$ cat src/rtl/switch_encoder_pkg.sv
// Shared definitions for the switch encoder slice.
//   SW_N_IN_DEF / SW_DEB_DEF : default input count and debounce length
//   SW_MASK_MAX              : widest mask prio_enc accepts (N_IN must not exceed it)
//   prio_enc()               : index of the highest set bit of a mask, 0 if empty
package switch_enc_pkg;

    localparam int SW_N_IN_DEF = 4;
    localparam int SW_DEB_DEF  = 4;
    localparam int SW_MASK_MAX = 64;

    function automatic int prio_enc(input logic [SW_MASK_MAX-1:0] mask);
        int idx;
        idx = 0;
        for (int i = 0; i < SW_MASK_MAX; i++) begin
            if (mask[i]) idx = i;
        end
        return idx;
    endfunction

endpackage

$ cat src/rtl/switch_encoder_if.sv
// Event/status bus between the switch encoder and the vending FSM.
//   out_valid : at least one event pending
//   out_code  : index of the highest pending event
//   out_ready : consumer accepts out_code this cycle
//   multi     : two or more events pending
//   overflow  : sticky lost-event flag
//   err_clr   : clears overflow
// master = encoder side, slave = consumer side.
interface switch_encoder_if #(
    parameter int W = 2
);
    logic         out_valid;
    logic [W-1:0] out_code;
    logic         out_ready;
    logic         multi;
    logic         overflow;
    logic         err_clr;

    modport master (
        output out_valid, out_code, multi, overflow,
        input  out_ready, err_clr
    );

    modport slave (
        input  out_valid, out_code, multi, overflow,
        output out_ready, err_clr
    );
endinterface

$ cat src/rtl/switch_encoder_debounce.sv
// switch_debounce: two-flop synchroniser plus debouncer for one raw input.
//   clk, reset : clock, synchronous active-high reset
//   sw_raw     : raw asynchronous switch level
//   deb        : debounced level
//   rise       : high for the one cycle before deb goes 0->1, so the
//                consumer flop updates on the same edge as deb
module switch_debounce
    import switch_enc_pkg::*;
#(
    parameter int DEB_CYCLES = SW_DEB_DEF
) (
    input  logic clk,
    input  logic reset,
    input  logic sw_raw,
    output logic deb,
    output logic rise
);

    localparam int CW = $clog2(DEB_CYCLES + 1);

    logic          s1_q,  s1_d;
    logic          s2_q,  s2_d;
    logic          deb_q, deb_d;
    logic [CW-1:0] cnt_q, cnt_d;
    logic          cnt_done;

    assign cnt_done = (cnt_q == CW'(DEB_CYCLES - 1));

    always_comb begin
        s1_d  = sw_raw;
        s2_d  = s1_q;
        deb_d = deb_q;
        cnt_d = cnt_q;
        if (s2_q == deb_q) begin
            // any bounce back to the current level restarts the count
            cnt_d = '0;
        end else if (cnt_done) begin
            deb_d = s2_q;
            cnt_d = '0;
        end else begin
            cnt_d = cnt_q + CW'(1);
        end
    end

    always_ff @(posedge clk) begin
        if (reset) begin
            s1_q  <= 1'b0;
            s2_q  <= 1'b0;
            deb_q <= 1'b0;
            cnt_q <= '0;
        end else begin
            s1_q  <= s1_d;
            s2_q  <= s2_d;
            deb_q <= deb_d;
            cnt_q <= cnt_d;
        end
    end

    assign deb  = deb_q;
    assign rise = s2_q & ~deb_q & cnt_done;

endmodule

$ cat src/rtl/switch_encoder.sv
// switch_encoder: debounces N_IN raw switches, queues each debounced rising
// edge as a pending event and hands them out highest index first over a
// valid/ready handshake.
//   clk, reset : clock, synchronous active-high reset
//   sw_raw     : raw asynchronous switch levels
//   bus        : event/status bus (master side), see switch_encoder_if
// N_IN must be in 2..SW_MASK_MAX, DEB_CYCLES >= 1.
module switch_encoder
    import switch_enc_pkg::*;
#(
    parameter int N_IN       = SW_N_IN_DEF,
    parameter int DEB_CYCLES = SW_DEB_DEF
) (
    input  logic              clk,
    input  logic              reset,
    input  logic [N_IN-1:0]   sw_raw,
    switch_encoder_if.master  bus
);

    localparam int W = $clog2(N_IN);

    logic [N_IN-1:0]        rise;
    logic [N_IN-1:0]        unused_deb;
    logic [N_IN-1:0]        pend_q, pend_d;
    logic                   overflow_q, overflow_d;
    logic [N_IN-1:0]        clr;
    logic [SW_MASK_MAX-1:0] pend_ext;
    logic                   valid;
    logic [W-1:0]           code;

    for (genvar i = 0; i < N_IN; i++) begin : g_deb
        switch_debounce #(
            .DEB_CYCLES (DEB_CYCLES)
        ) u_deb (
            .clk    (clk),
            .reset  (reset),
            .sw_raw (sw_raw[i]),
            .deb    (unused_deb[i]),
            .rise   (rise[i])
        );
    end

    // Output decode from registered state only; out_ready never reaches it.
    always_comb begin
        pend_ext           = '0;
        pend_ext[N_IN-1:0] = pend_q;
        valid              = |pend_q;
        code               = W'(prio_enc(pend_ext));
    end

    always_comb begin
        clr = '0;
        if (valid && bus.out_ready) clr[code] = 1'b1;
        // a new rise on a bit being accepted re-arms it
        pend_d     = rise | (pend_q & ~clr);
        // a rise is only lost if its bit is still pending after this cycle
        overflow_d = (|(rise & pend_q & ~clr)) | (overflow_q & ~bus.err_clr);
    end

    always_ff @(posedge clk) begin
        if (reset) begin
            pend_q     <= '0;
            overflow_q <= 1'b0;
        end else begin
            pend_q     <= pend_d;
            overflow_q <= overflow_d;
        end
    end

    assign bus.out_valid = valid;
    assign bus.out_code  = code;
    assign bus.multi     = |(pend_q & (pend_q - N_IN'(1)));
    assign bus.overflow  = overflow_q;

endmodule

$ cat src/flat_wrapper.sv
// flat-port wrapper written by rule: the top's interface ports become plain ports
module switch_encoder_flat import switch_enc_pkg::*;
#(
    parameter int N_IN       = SW_N_IN_DEF,
    parameter int DEB_CYCLES = SW_DEB_DEF
)
  (clk, reset, sw_raw, bus_out_valid, bus_out_code, bus_multi, bus_overflow, bus_out_ready, bus_err_clr);
  switch_encoder_if #(.W(2)) bus_i ();
  input  logic clk;
  input  logic reset;
  input  logic [N_IN-1:0] sw_raw;
  output wire logic [$bits(bus_i.out_valid)-1:0] bus_out_valid;
  output wire logic [$bits(bus_i.out_code)-1:0] bus_out_code;
  output wire logic [$bits(bus_i.multi)-1:0] bus_multi;
  output wire logic [$bits(bus_i.overflow)-1:0] bus_overflow;
  input wire logic [$bits(bus_i.out_ready)-1:0] bus_out_ready;
  input wire logic [$bits(bus_i.err_clr)-1:0] bus_err_clr;
  assign bus_out_valid = bus_i.out_valid;
  assign bus_out_code = bus_i.out_code;
  assign bus_multi = bus_i.multi;
  assign bus_overflow = bus_i.overflow;
  assign bus_i.out_ready = bus_out_ready;
  assign bus_i.err_clr = bus_err_clr;
  switch_encoder #(.N_IN(N_IN), .DEB_CYCLES(DEB_CYCLES)) u_core (.clk(clk), .reset(reset), .sw_raw(sw_raw), .bus(bus_i));
endmodule
$ cat config.mk
export PLATFORM = ihp-sg13g2
export DESIGN_NAME = switch_encoder_flat
export DESIGN_NICKNAME = d
export VERILOG_FILES = /design/src/rtl/switch_encoder_pkg.sv /design/src/rtl/switch_encoder_if.sv /design/src/rtl/switch_encoder_debounce.sv /design/src/rtl/switch_encoder.sv /design/src/flat_wrapper.sv
export SDC_FILE = /design/constraint.sdc
export NUM_CORES = 1
export LEC_CHECK = 0
export BUFFER_PORTS_ARGS = -buffer_cell sg13g2_buf_2
export CAP_MARGIN = 20
export CORE_AREA = 18 18 107 110
export CTS_CLUSTER_SIZE = 6
export DETAILED_ROUTE_END_ITERATION = 8
export DIE_AREA = 0 0 125 128
export SLEW_MARGIN = 30
export SYNTH_ARGS = -nofsm -noshare
export SYNTH_HDL_FRONTEND = slang
export SYNTH_SLANG_ARGS = --single-unit
$ cat constraint.sdc
create_clock -name clk -period 1.2 [get_ports clk]
set_clock_uncertainty 0.2 [all_clocks]
set_input_delay 0.24 -clock clk [delete_from_list [all_inputs] [get_ports clk]]
set_output_delay 0.24 -clock clk [all_outputs]
set_load 0.005 [all_outputs]
Word-level counts from Yosys, hierarchy flattened
Index checks and enable logic that the tools add are counted.

Reductions and logical operators: 13. Eq/ne operators: 8. $add $sub $neg: 5. Order comparisons: 2. Multiplexer cells: 6. Bitwise gates (word level): 25.

Operators with widths (number): AND 4 bit (4); adder 3 x 1 -> 3 bit (second input constant) (4); == test 3 x 2 -> 1 bit (second input constant) (4); OR reduction 3 bit (4); OR reduction 4 bit (3); AND 1 bit (9); inverter 1 bit (9); AND reduction 2 bit (4); == test 1 bit (4); 2-to-1 mux 2 bit (2); 2-to-1 mux 4 bit (1); inverter 4 bit (1); OR 4 bit (1); subtractor 4 x 1 -> 4 bit (second input constant) (1); < comparator 2 x 3 -> 1 bit (second input constant) (1); demux 1 bit (select 2 bit) (1); greater-or-equal comparator 2 x 1 -> 1 bit (second input constant) (1); logical AND 1 bit (2); 2-to-1 mux 1 bit (2); OR 1 bit (1).

Register bits: 29. Logic and storage cells: 77. Output and inout bits: 5.

Depth between registers and ports, before layout
Gate-level depths: netlist (run 1).

Word-level depth: 12. Mapped depth: 4. Mapped depth without buffers: 4.

Hierarchy
From an unflattened synthesis (run 1), not the netlist that was laid out.

Cell total of the unflattened synthesis: 122. Area, all modules: 2331.4 um^2.

By module, submodules not included: switch_debounce (cells an instance 22, instances 4, area an instance 455.4 um^2, seq. area each 293.9 um^2); switch_encoder (cells an instance 34, instances 1, area an instance 509.8 um^2, seq. area each 244.9 um^2).

Worst setup path after synthesis (run 1)
OpenSTA, ideal clock, no wires.

Path kind: input port to flip-flop. Start point: input bus_out_ready. End point: register u_core.overflow_q, in the netlist u_core.bus.overflow. Stages on the path: 4. Slack: 0.236 ns. Arrival: 0.637 ns. Buffers on the path: 0. Library setup time: 0.127 ns. Data required time: 0.873 ns. Cells stage by stage: nor2b_2 -> a21oi_2 -> a221oi_1 -> a21oi_1.

Cells in the longest elaborated chain, start to end: 6.

RTL lines: start, declared (RTL line flat_wrapper.sv:16) `input wire logic [$bits(bus_i.out_ready)-1:0] bus_out_ready;`; logical AND 1 bit (RTL line switch_encoder.sv:53) `if (valid && bus.out_ready) clr[code] = 1'b1;`; 2-to-1 mux 4 bit (RTL line switch_encoder.sv:53); inverter 4 bit (RTL line switch_encoder.sv:57) `overflow_d = (|(rise & pend_q & ~clr)) | (overflow_q & ~bus.err_clr);`; AND 4 bit (RTL line switch_encoder.sv:57); OR reduction 4 bit (RTL line switch_encoder.sv:57); OR 1 bit (RTL line switch_encoder.sv:57); end signal, assigned (RTL line switch_encoder.sv:66) `overflow_q <= overflow_d;`; end, declared (RTL line switch_encoder.sv:25) `logic overflow_q, overflow_d;`.

No other way between the ends. A chain may end at the register's enable or synchronous reset.

Worst setup path in the final report (run 1)
Start point: register u_core.pend_q[0]. End point: output bus_multi.

Cells in the longest elaborated chain, start to end: 3.

RTL lines: start, declared (RTL line switch_encoder.sv:24) `logic [N_IN-1:0] pend_q, pend_d;`; start signal, assigned (RTL line switch_encoder.sv:65) `pend_q <= pend_d;`; subtractor 4 x 1 -> 4 bit (RTL line switch_encoder.sv:72) `assign bus.multi = |(pend_q & (pend_q - N_IN'(1)));`; AND 4 bit (*) (RTL line switch_encoder.sv:72); OR reduction 4 bit (*) (RTL line switch_encoder.sv:72); end, declared (RTL line flat_wrapper.sv:14) `output wire logic [$bits(bus_i.multi)-1:0] bus_multi;`.

Mark *: on every way between the ends. The rest lies on a longest branch, timed or not.

==> impl_results.md, run 1 <==
* Cells after Synth at 120
* DR vias at between 800 and 900
* Max Root-Sink Buffers at 2
* Peak supply drop at just over 0.009 V
* CP Max Fanout at 3
* Share of layout cells above drive strength 1 at slightly above 20%
* Total power density per cell area at 661 mW/mm^2
* Utilization after layout at 35.5%
* Placed Area at ~0.0026 mm^2
* Leakage Power at about 0.33 uW
* Ports at 13
* Port Buffers at 12
* Top post-synthesis cells by count: 29 x dfrbpq_1, 14 x nor3_1, 10 x nor2_1, 9 x nor2b_1
* Max cap viols at 0
* Dpl cells at between 150 and 200
* Die area at ~0.016 mm^2
* GRT overflow at 0
* Startpoint types: flip-flop
* Mapped cell area at around 0.0023 mm^2
* Final worst setup slack at 0.0246 ns
* Rows at 24
* Slew @ Worst Pin at between 0.15 and 0.2 ns
* Synth top area cells: dfrbpq_1 62%, nor3_1 5.5%, xnor2_1 5.0%
* Post-DP HPWL at approximately 2100 um
* Final hold vios at 0
* Top-count cell post-synth: dfrbpq_1
* H-tree levels at 3
* Root buffer cell: buf_4
* Synthesis Warnings at 1
* Well Taps at 0
* Routability cong. at 0.472
* F_max at ~850 MHz
* Seq pwr share at about 71%
* Pint at roughly 1600 uW
* Final setup fails at 0
* Remaining routing DRC violations at 0
* First-pass GRT wire length at 5010 um
* Area of the multi-input gates at 809 um^2
* CP required at 0.76 ns
* Synth cell types at 24
* Initial antenna violation count at 0
* Initial drt markers at 35
* Final ANT Viol Nets at 0
* Design Area, Final at approximately 0.0028 mm^2
* Cell Count, Final, Fillers Out at around 180
* Synth area leader: dfrbpq_1
* Num Clock Sinks at 29
* Vias in the first global route at ~920
* Ant. Diodes at 0
* Vert. Die Dim at approximately 130 um
* Final net count at 184
* Place WS at about 0.13 ns
* Syn avg cell area at approximately 19 um^2
* Critical path arrival at between 0.7 and 0.8 ns
* Worst skew pair latency at 0.21 ns
* WS Path Type: flip-flop to output pin
* FF/Latch Area at roughly 0.0014 mm^2
* Largest net degree at the start of global routing at 9
* Wire per inst at 16.1 um
* Max Transition Viols Final at 0
* RSZ-0062 raised after global routing: true
* Reg clk slew, reported paths at ~0.040 ns
* Psw at ~250 uW
* CTS Buf Count at 9
* Critical Path End Type: output pin
* Initial Utilization at between 20 and 30%
* Run status: complete, no violations
* Slew headroom at just over 90%
* Core area at around 0.008 mm^2
* Total GRT Usage at under 10%
* Switch share at 13.3%
* Comb pwr share at ~2.8%
* Sequential fraction of the synthesis area at 61.7%
* Via density at between 4 and 5
* Clock share of power at 26.5%
* Fin crit period at about 1.2 ns
* Post-synthesis sequential element count at 29
* Area delta synth->final at 23.5%
* Ys flop type: dfrbpq_1
* Period utilization at a little over nine tenths
* Layout fillers at roughly 520
* Min-Delay Path Class: primary input to flip-flop
* WL final at ~2800 um
* CTS tree: done
* Share of the synthesized area in the top cell type at between 60% and 70%
* Drt pass-1 iters at 4
* Chip Width at 125 um
* Pins over their fanout limit at 0
-- logic make-up after synthesis --
logic type / share of synthesized area, %
compound gates: 7.32
xor+xnor: 5.04
buf+inv: 3.07
flops: 61.7
other cells: 0.315
simple gates: 22.6
-- metrics by stage --
stage / power, uW / TNS, ns / hold WS, ns
after detailed placement: 1390 / 0 / 0.0478
final: 1880 / 0 / 0.00870
after floorplan: 1370 / 0 / 0.0464
after global routing: 1950 / -0.0382 / 0.00884
after CTS: 1900 / 0 / 0.00506
after global placement: 1390 / 0 / 0.0480
-- placed cells by master (no fill, tap or decap), types with 4 or more instances in the layout --
cell type      instances
nor2b_1                9
o21ai_1                5
buf_4                  9
nor3_1                14
dlygate4sd3_1          4
a21oi_1                8
buf_2                 13
tiehi                 29
dfrbpq_1              26
inv_1                  9
nand2_1                7
nor2_1                 9
xnor2_1                8
-- layout make-up --
class,instances,area share [%]
tie cells,29,7.40
clock inverters,3,0.574
flip-flops and latches,29,50.1
repair buffers,20,7.21
multi-input cells,79,28.4
inverters,8,1.66
clock buffers,9,4.59
-- power by group through the flow --
stage          Clock, uW  Combinational, uW  Sequential (uW)
4_1_cts              523               51.5             1330
3_3_place_gp           0               43.2             1340
6_report             499               52.1             1330
3_5_place_dp           0               43.6             1340
5_1_grt              567               59.3             1330
2_1_floorplan          0               32.4             1340
-- state kept, by name, summed over array words and instances, names as in the netlist --
| register | flops |
|---|---|
| u_core.g_deb.u_deb.deb | 4 |
| u_core.g_deb.u_deb.s1_q | 4 |
| u_core.bus.overflow | 1 |
| u_core.pend_q | 4 |
| u_core.g_deb.u_deb.cnt_q | 12 |
| u_core.g_deb.u_deb.s2_q | 4 |
-- critical path: stages, from the launching register on --
cell      delay (ns)
dfrbpq_2        0.20
a21oi_1         0.06
or2_1           0.10
a22oi_1         0.07
buf_2           0.10
-- per-layer routing --
metal | vias up | global-route usage (%) | wire length, um
Metal2 | 363 | 6.85 | 1500
Metal5 | - | 0 | 0
Metal4 | 0 | 0 | 28
Metal3 | 7 | 5.23 | 1320
Metal1 | 511 | - | -
-- path summary, 6_finish.rpt --
path | from | to | slack (ns) | depth (start not counted)
hold / removal | reset | u_core.g_deb[0].u_deb.cnt_q[2] | 0.009 | 2
hold reg to reg | u_core.g_deb[3].u_deb.s1_q | u_core.g_deb[3].u_deb.s2_q | 0.06 | 1
setup / recovery | u_core.pend_q[0] | bus_multi | 0.02 | 4
setup reg to reg | u_core.pend_q[1] | u_core.bus.overflow | 0.20 | 5
-- repair_timing --
item | 4_1_cts | 5_1_grt
resized for setup | 4 | 2
hold endpoints to repair | 4 | 0
setup buffers | 1 | 0
hold buffers | 4 | 0
pin swaps | 1 | 1
endpoints found under the setup margin | 1 | 2
Power figures use the tool's default switching activity.
==> inputs of run 2 (changes only) <==
PLACE_DENSITY = 0.44   (was not set)
==> run 2 against run 1 <==
- flip-flop and latch count unchanged
- cell area increased by 2.1%
- non-clock buffer count increased by 4
- sequential share of layout area is 1.0 points lower
==> impl_results.md, run 2 (same netlist as run 1, synthesis figures left out) <==
* Run status: complete, no violations
* DR vias at between 800 and 900
* GRT overflow at 0
* Root buffer cell: buf_4
* Worst-path cell chain: a21oi_2, or2_1, a22oi_1, buf_2
* Initial antenna violation count at 0
* Critical path's top delay family: flip-flops
* Core area at roughly 0.0080 mm^2
* Startpoint types: flip-flop
* Total power density per cell area at around 650 mW/mm^2
* Largest net degree at the start of global routing at 9
* Period utilization at between 90% and 100%
* FF/Latch Area at roughly 0.0014 mm^2
* Placed Area at 0.00261 mm^2
* Wl on Metal2 at 1630 um
* Power, Total at 1900 uW
* Max incr delay on CP at about 0.2 ns
* Max reg flops at 12
* CTS tree: done
* CP max stage cell: dfrbpq_2
* Reg clk slew, reported paths at 0.04 ns
* Share of layout cells above drive strength 1 at 19.9%
* Well Taps at 0
* Metal4 WL post-DR at ~3 um
* Max Transition Viols Final at 0
* CP required at between 0.7 and 0.8 ns
* Leakage Power at between 0.3 and 0.4 uW
* Total GRT Usage at 3.19%
* Wire per inst at approximately 17 um
* Top Metal Used: Metal4
* Utilization after layout at between 30% and 40%
* Area delta synth->final at 26.1%
* Final ANT Viol Nets at 0
* Most frequent cells in the layout: 29 x tiehi, 26 x dfrbpq_1, 14 x nor3_1
* Register bank with the most flops: u_core.g_deb.u_deb.cnt_q
* Slew @ Worst Pin at 0.160 ns
* Pins over their fanout limit at 0
* Drt pass-1 iters at 3
* Layout fillers at 518
* Remaining routing DRC violations at 0
* Final worst setup slack at about 0.012 ns
* Chip Width at about 130 um
* Rows at 24
* H-tree levels at 3
* Worst skew pair latency at 0.22 ns
* Slew headroom at between 90% and 100%
* Die area at roughly 0.016 mm^2
* Design Area, Final at between 0.002 and 0.003 mm^2
* RSZ-0062 raised after global routing: true
* Final setup fails at 0
* Peak supply drop at 0.00253 V
* Via density at between 4 and 5
* CTS Buf Count at 9
* Post-DP HPWL at 2270 um
* Ant. Diodes at 0
* Fin crit period at 1.19 ns
* Ports at 13
* Vias in the first global route at 958
* Commonest non-fill, non-tap cell in the layout: tiehi
* Max Root-Sink Buffers at 2
* Critical path arrival at 0.75 ns
* Critical Path End Type: output pin
* Area of the multi-input gates at roughly 800 um^2
* Initial Utilization at approximately 29%
* Max cap viols at 0
* F_max at approximately 840 MHz
* Vert. Die Dim at roughly 130 um
* WL final at 3080 um
* WP buf/inv at 1
* Final net count at 188
* Fin Setup TNS at 0 ns
* WL Metal3 at 1450 um
* WS Path Type: flip-flop to output pin
* First-pass GRT wire length at approximately 5200 um
* Routability cong. at approximately 0.47
* Initial drt markers at 24
* Place WS at 0.122 ns
* CP Max Fanout at 3
* Num Clock Sinks at 29
* Min-Delay Path Class: primary input to flip-flop
* Final hold vios at 0
* Port Buffers at 12
-- run 2: cell count changes in the layout (fill, tap and decap cells not counted) --
cell and delta:
dlygate4sd3_1 +3, buf_2 -1, a21oi_1 -1, a21oi_2 +1, buf_1 +2
-- run 2: routing by layer --
layer | track usage [%] | up-vias
Metal1 | - | 519
Metal2 | 7.46 | 368
Metal3 | 5.56 | 2
Metal4 | 0 | 0
Metal5 | 0 | -
-- run 2: per-stage QoR --
step	instances	hold WS, ns
floorplan	148	0.0464
detailed placement	160	0.0538
CTS	180	0.0267
global placement	160	0.0477
finish	181	0.0421
global route	181	0.0371
-- run 2: worst min-delay path: stages --
cell and delay (ns):
buf_2 0.06, nor2_1 0.04, nor2_1 0.05, nor2_1 0.03
-- run 2: area by class of cell --
cell class / count / area share, %
clock buffer: 9 / 4.50
clock inverter: 3 / 0.562
inverter: 8 / 1.62
multi-input combinational: 79 / 28.0
sequential: 29 / 49.1
tie: 29 / 7.25
timing repair buffer: 24 / 8.93
-- run 2: final timing paths --
kind	cells after the start	end	from	slack, ns
setup / recovery	4	bus_multi	u_core.pend_q[0]	0.01
hold / removal	4	u_core.pend_q[3]	bus_out_ready	0.04
setup reg to reg	5	u_core.bus.overflow	u_core.pend_q[1]	0.20
hold reg to reg	1	u_core.g_deb[3].u_deb.s2_q	u_core.g_deb[3].u_deb.s1_q	0.06
-- run 2: power by group --
group | internal [uW] | switching (uW)
sequential | 1320 | 5.22
combinational | 30.3 | 28.2
clock | 281 | 234
-- run 2: repair_timing --
item / 4_1_cts / 5_1_grt
cloned: 0 / 0
pin swaps: 2 / 1
hold buffers: 8 / 1
setup endpoints to repair: 1 / 4
gates resized for setup: 5 / 1
endpoints found under the hold margin: 6 / 2
setup buffers: 0 / 2
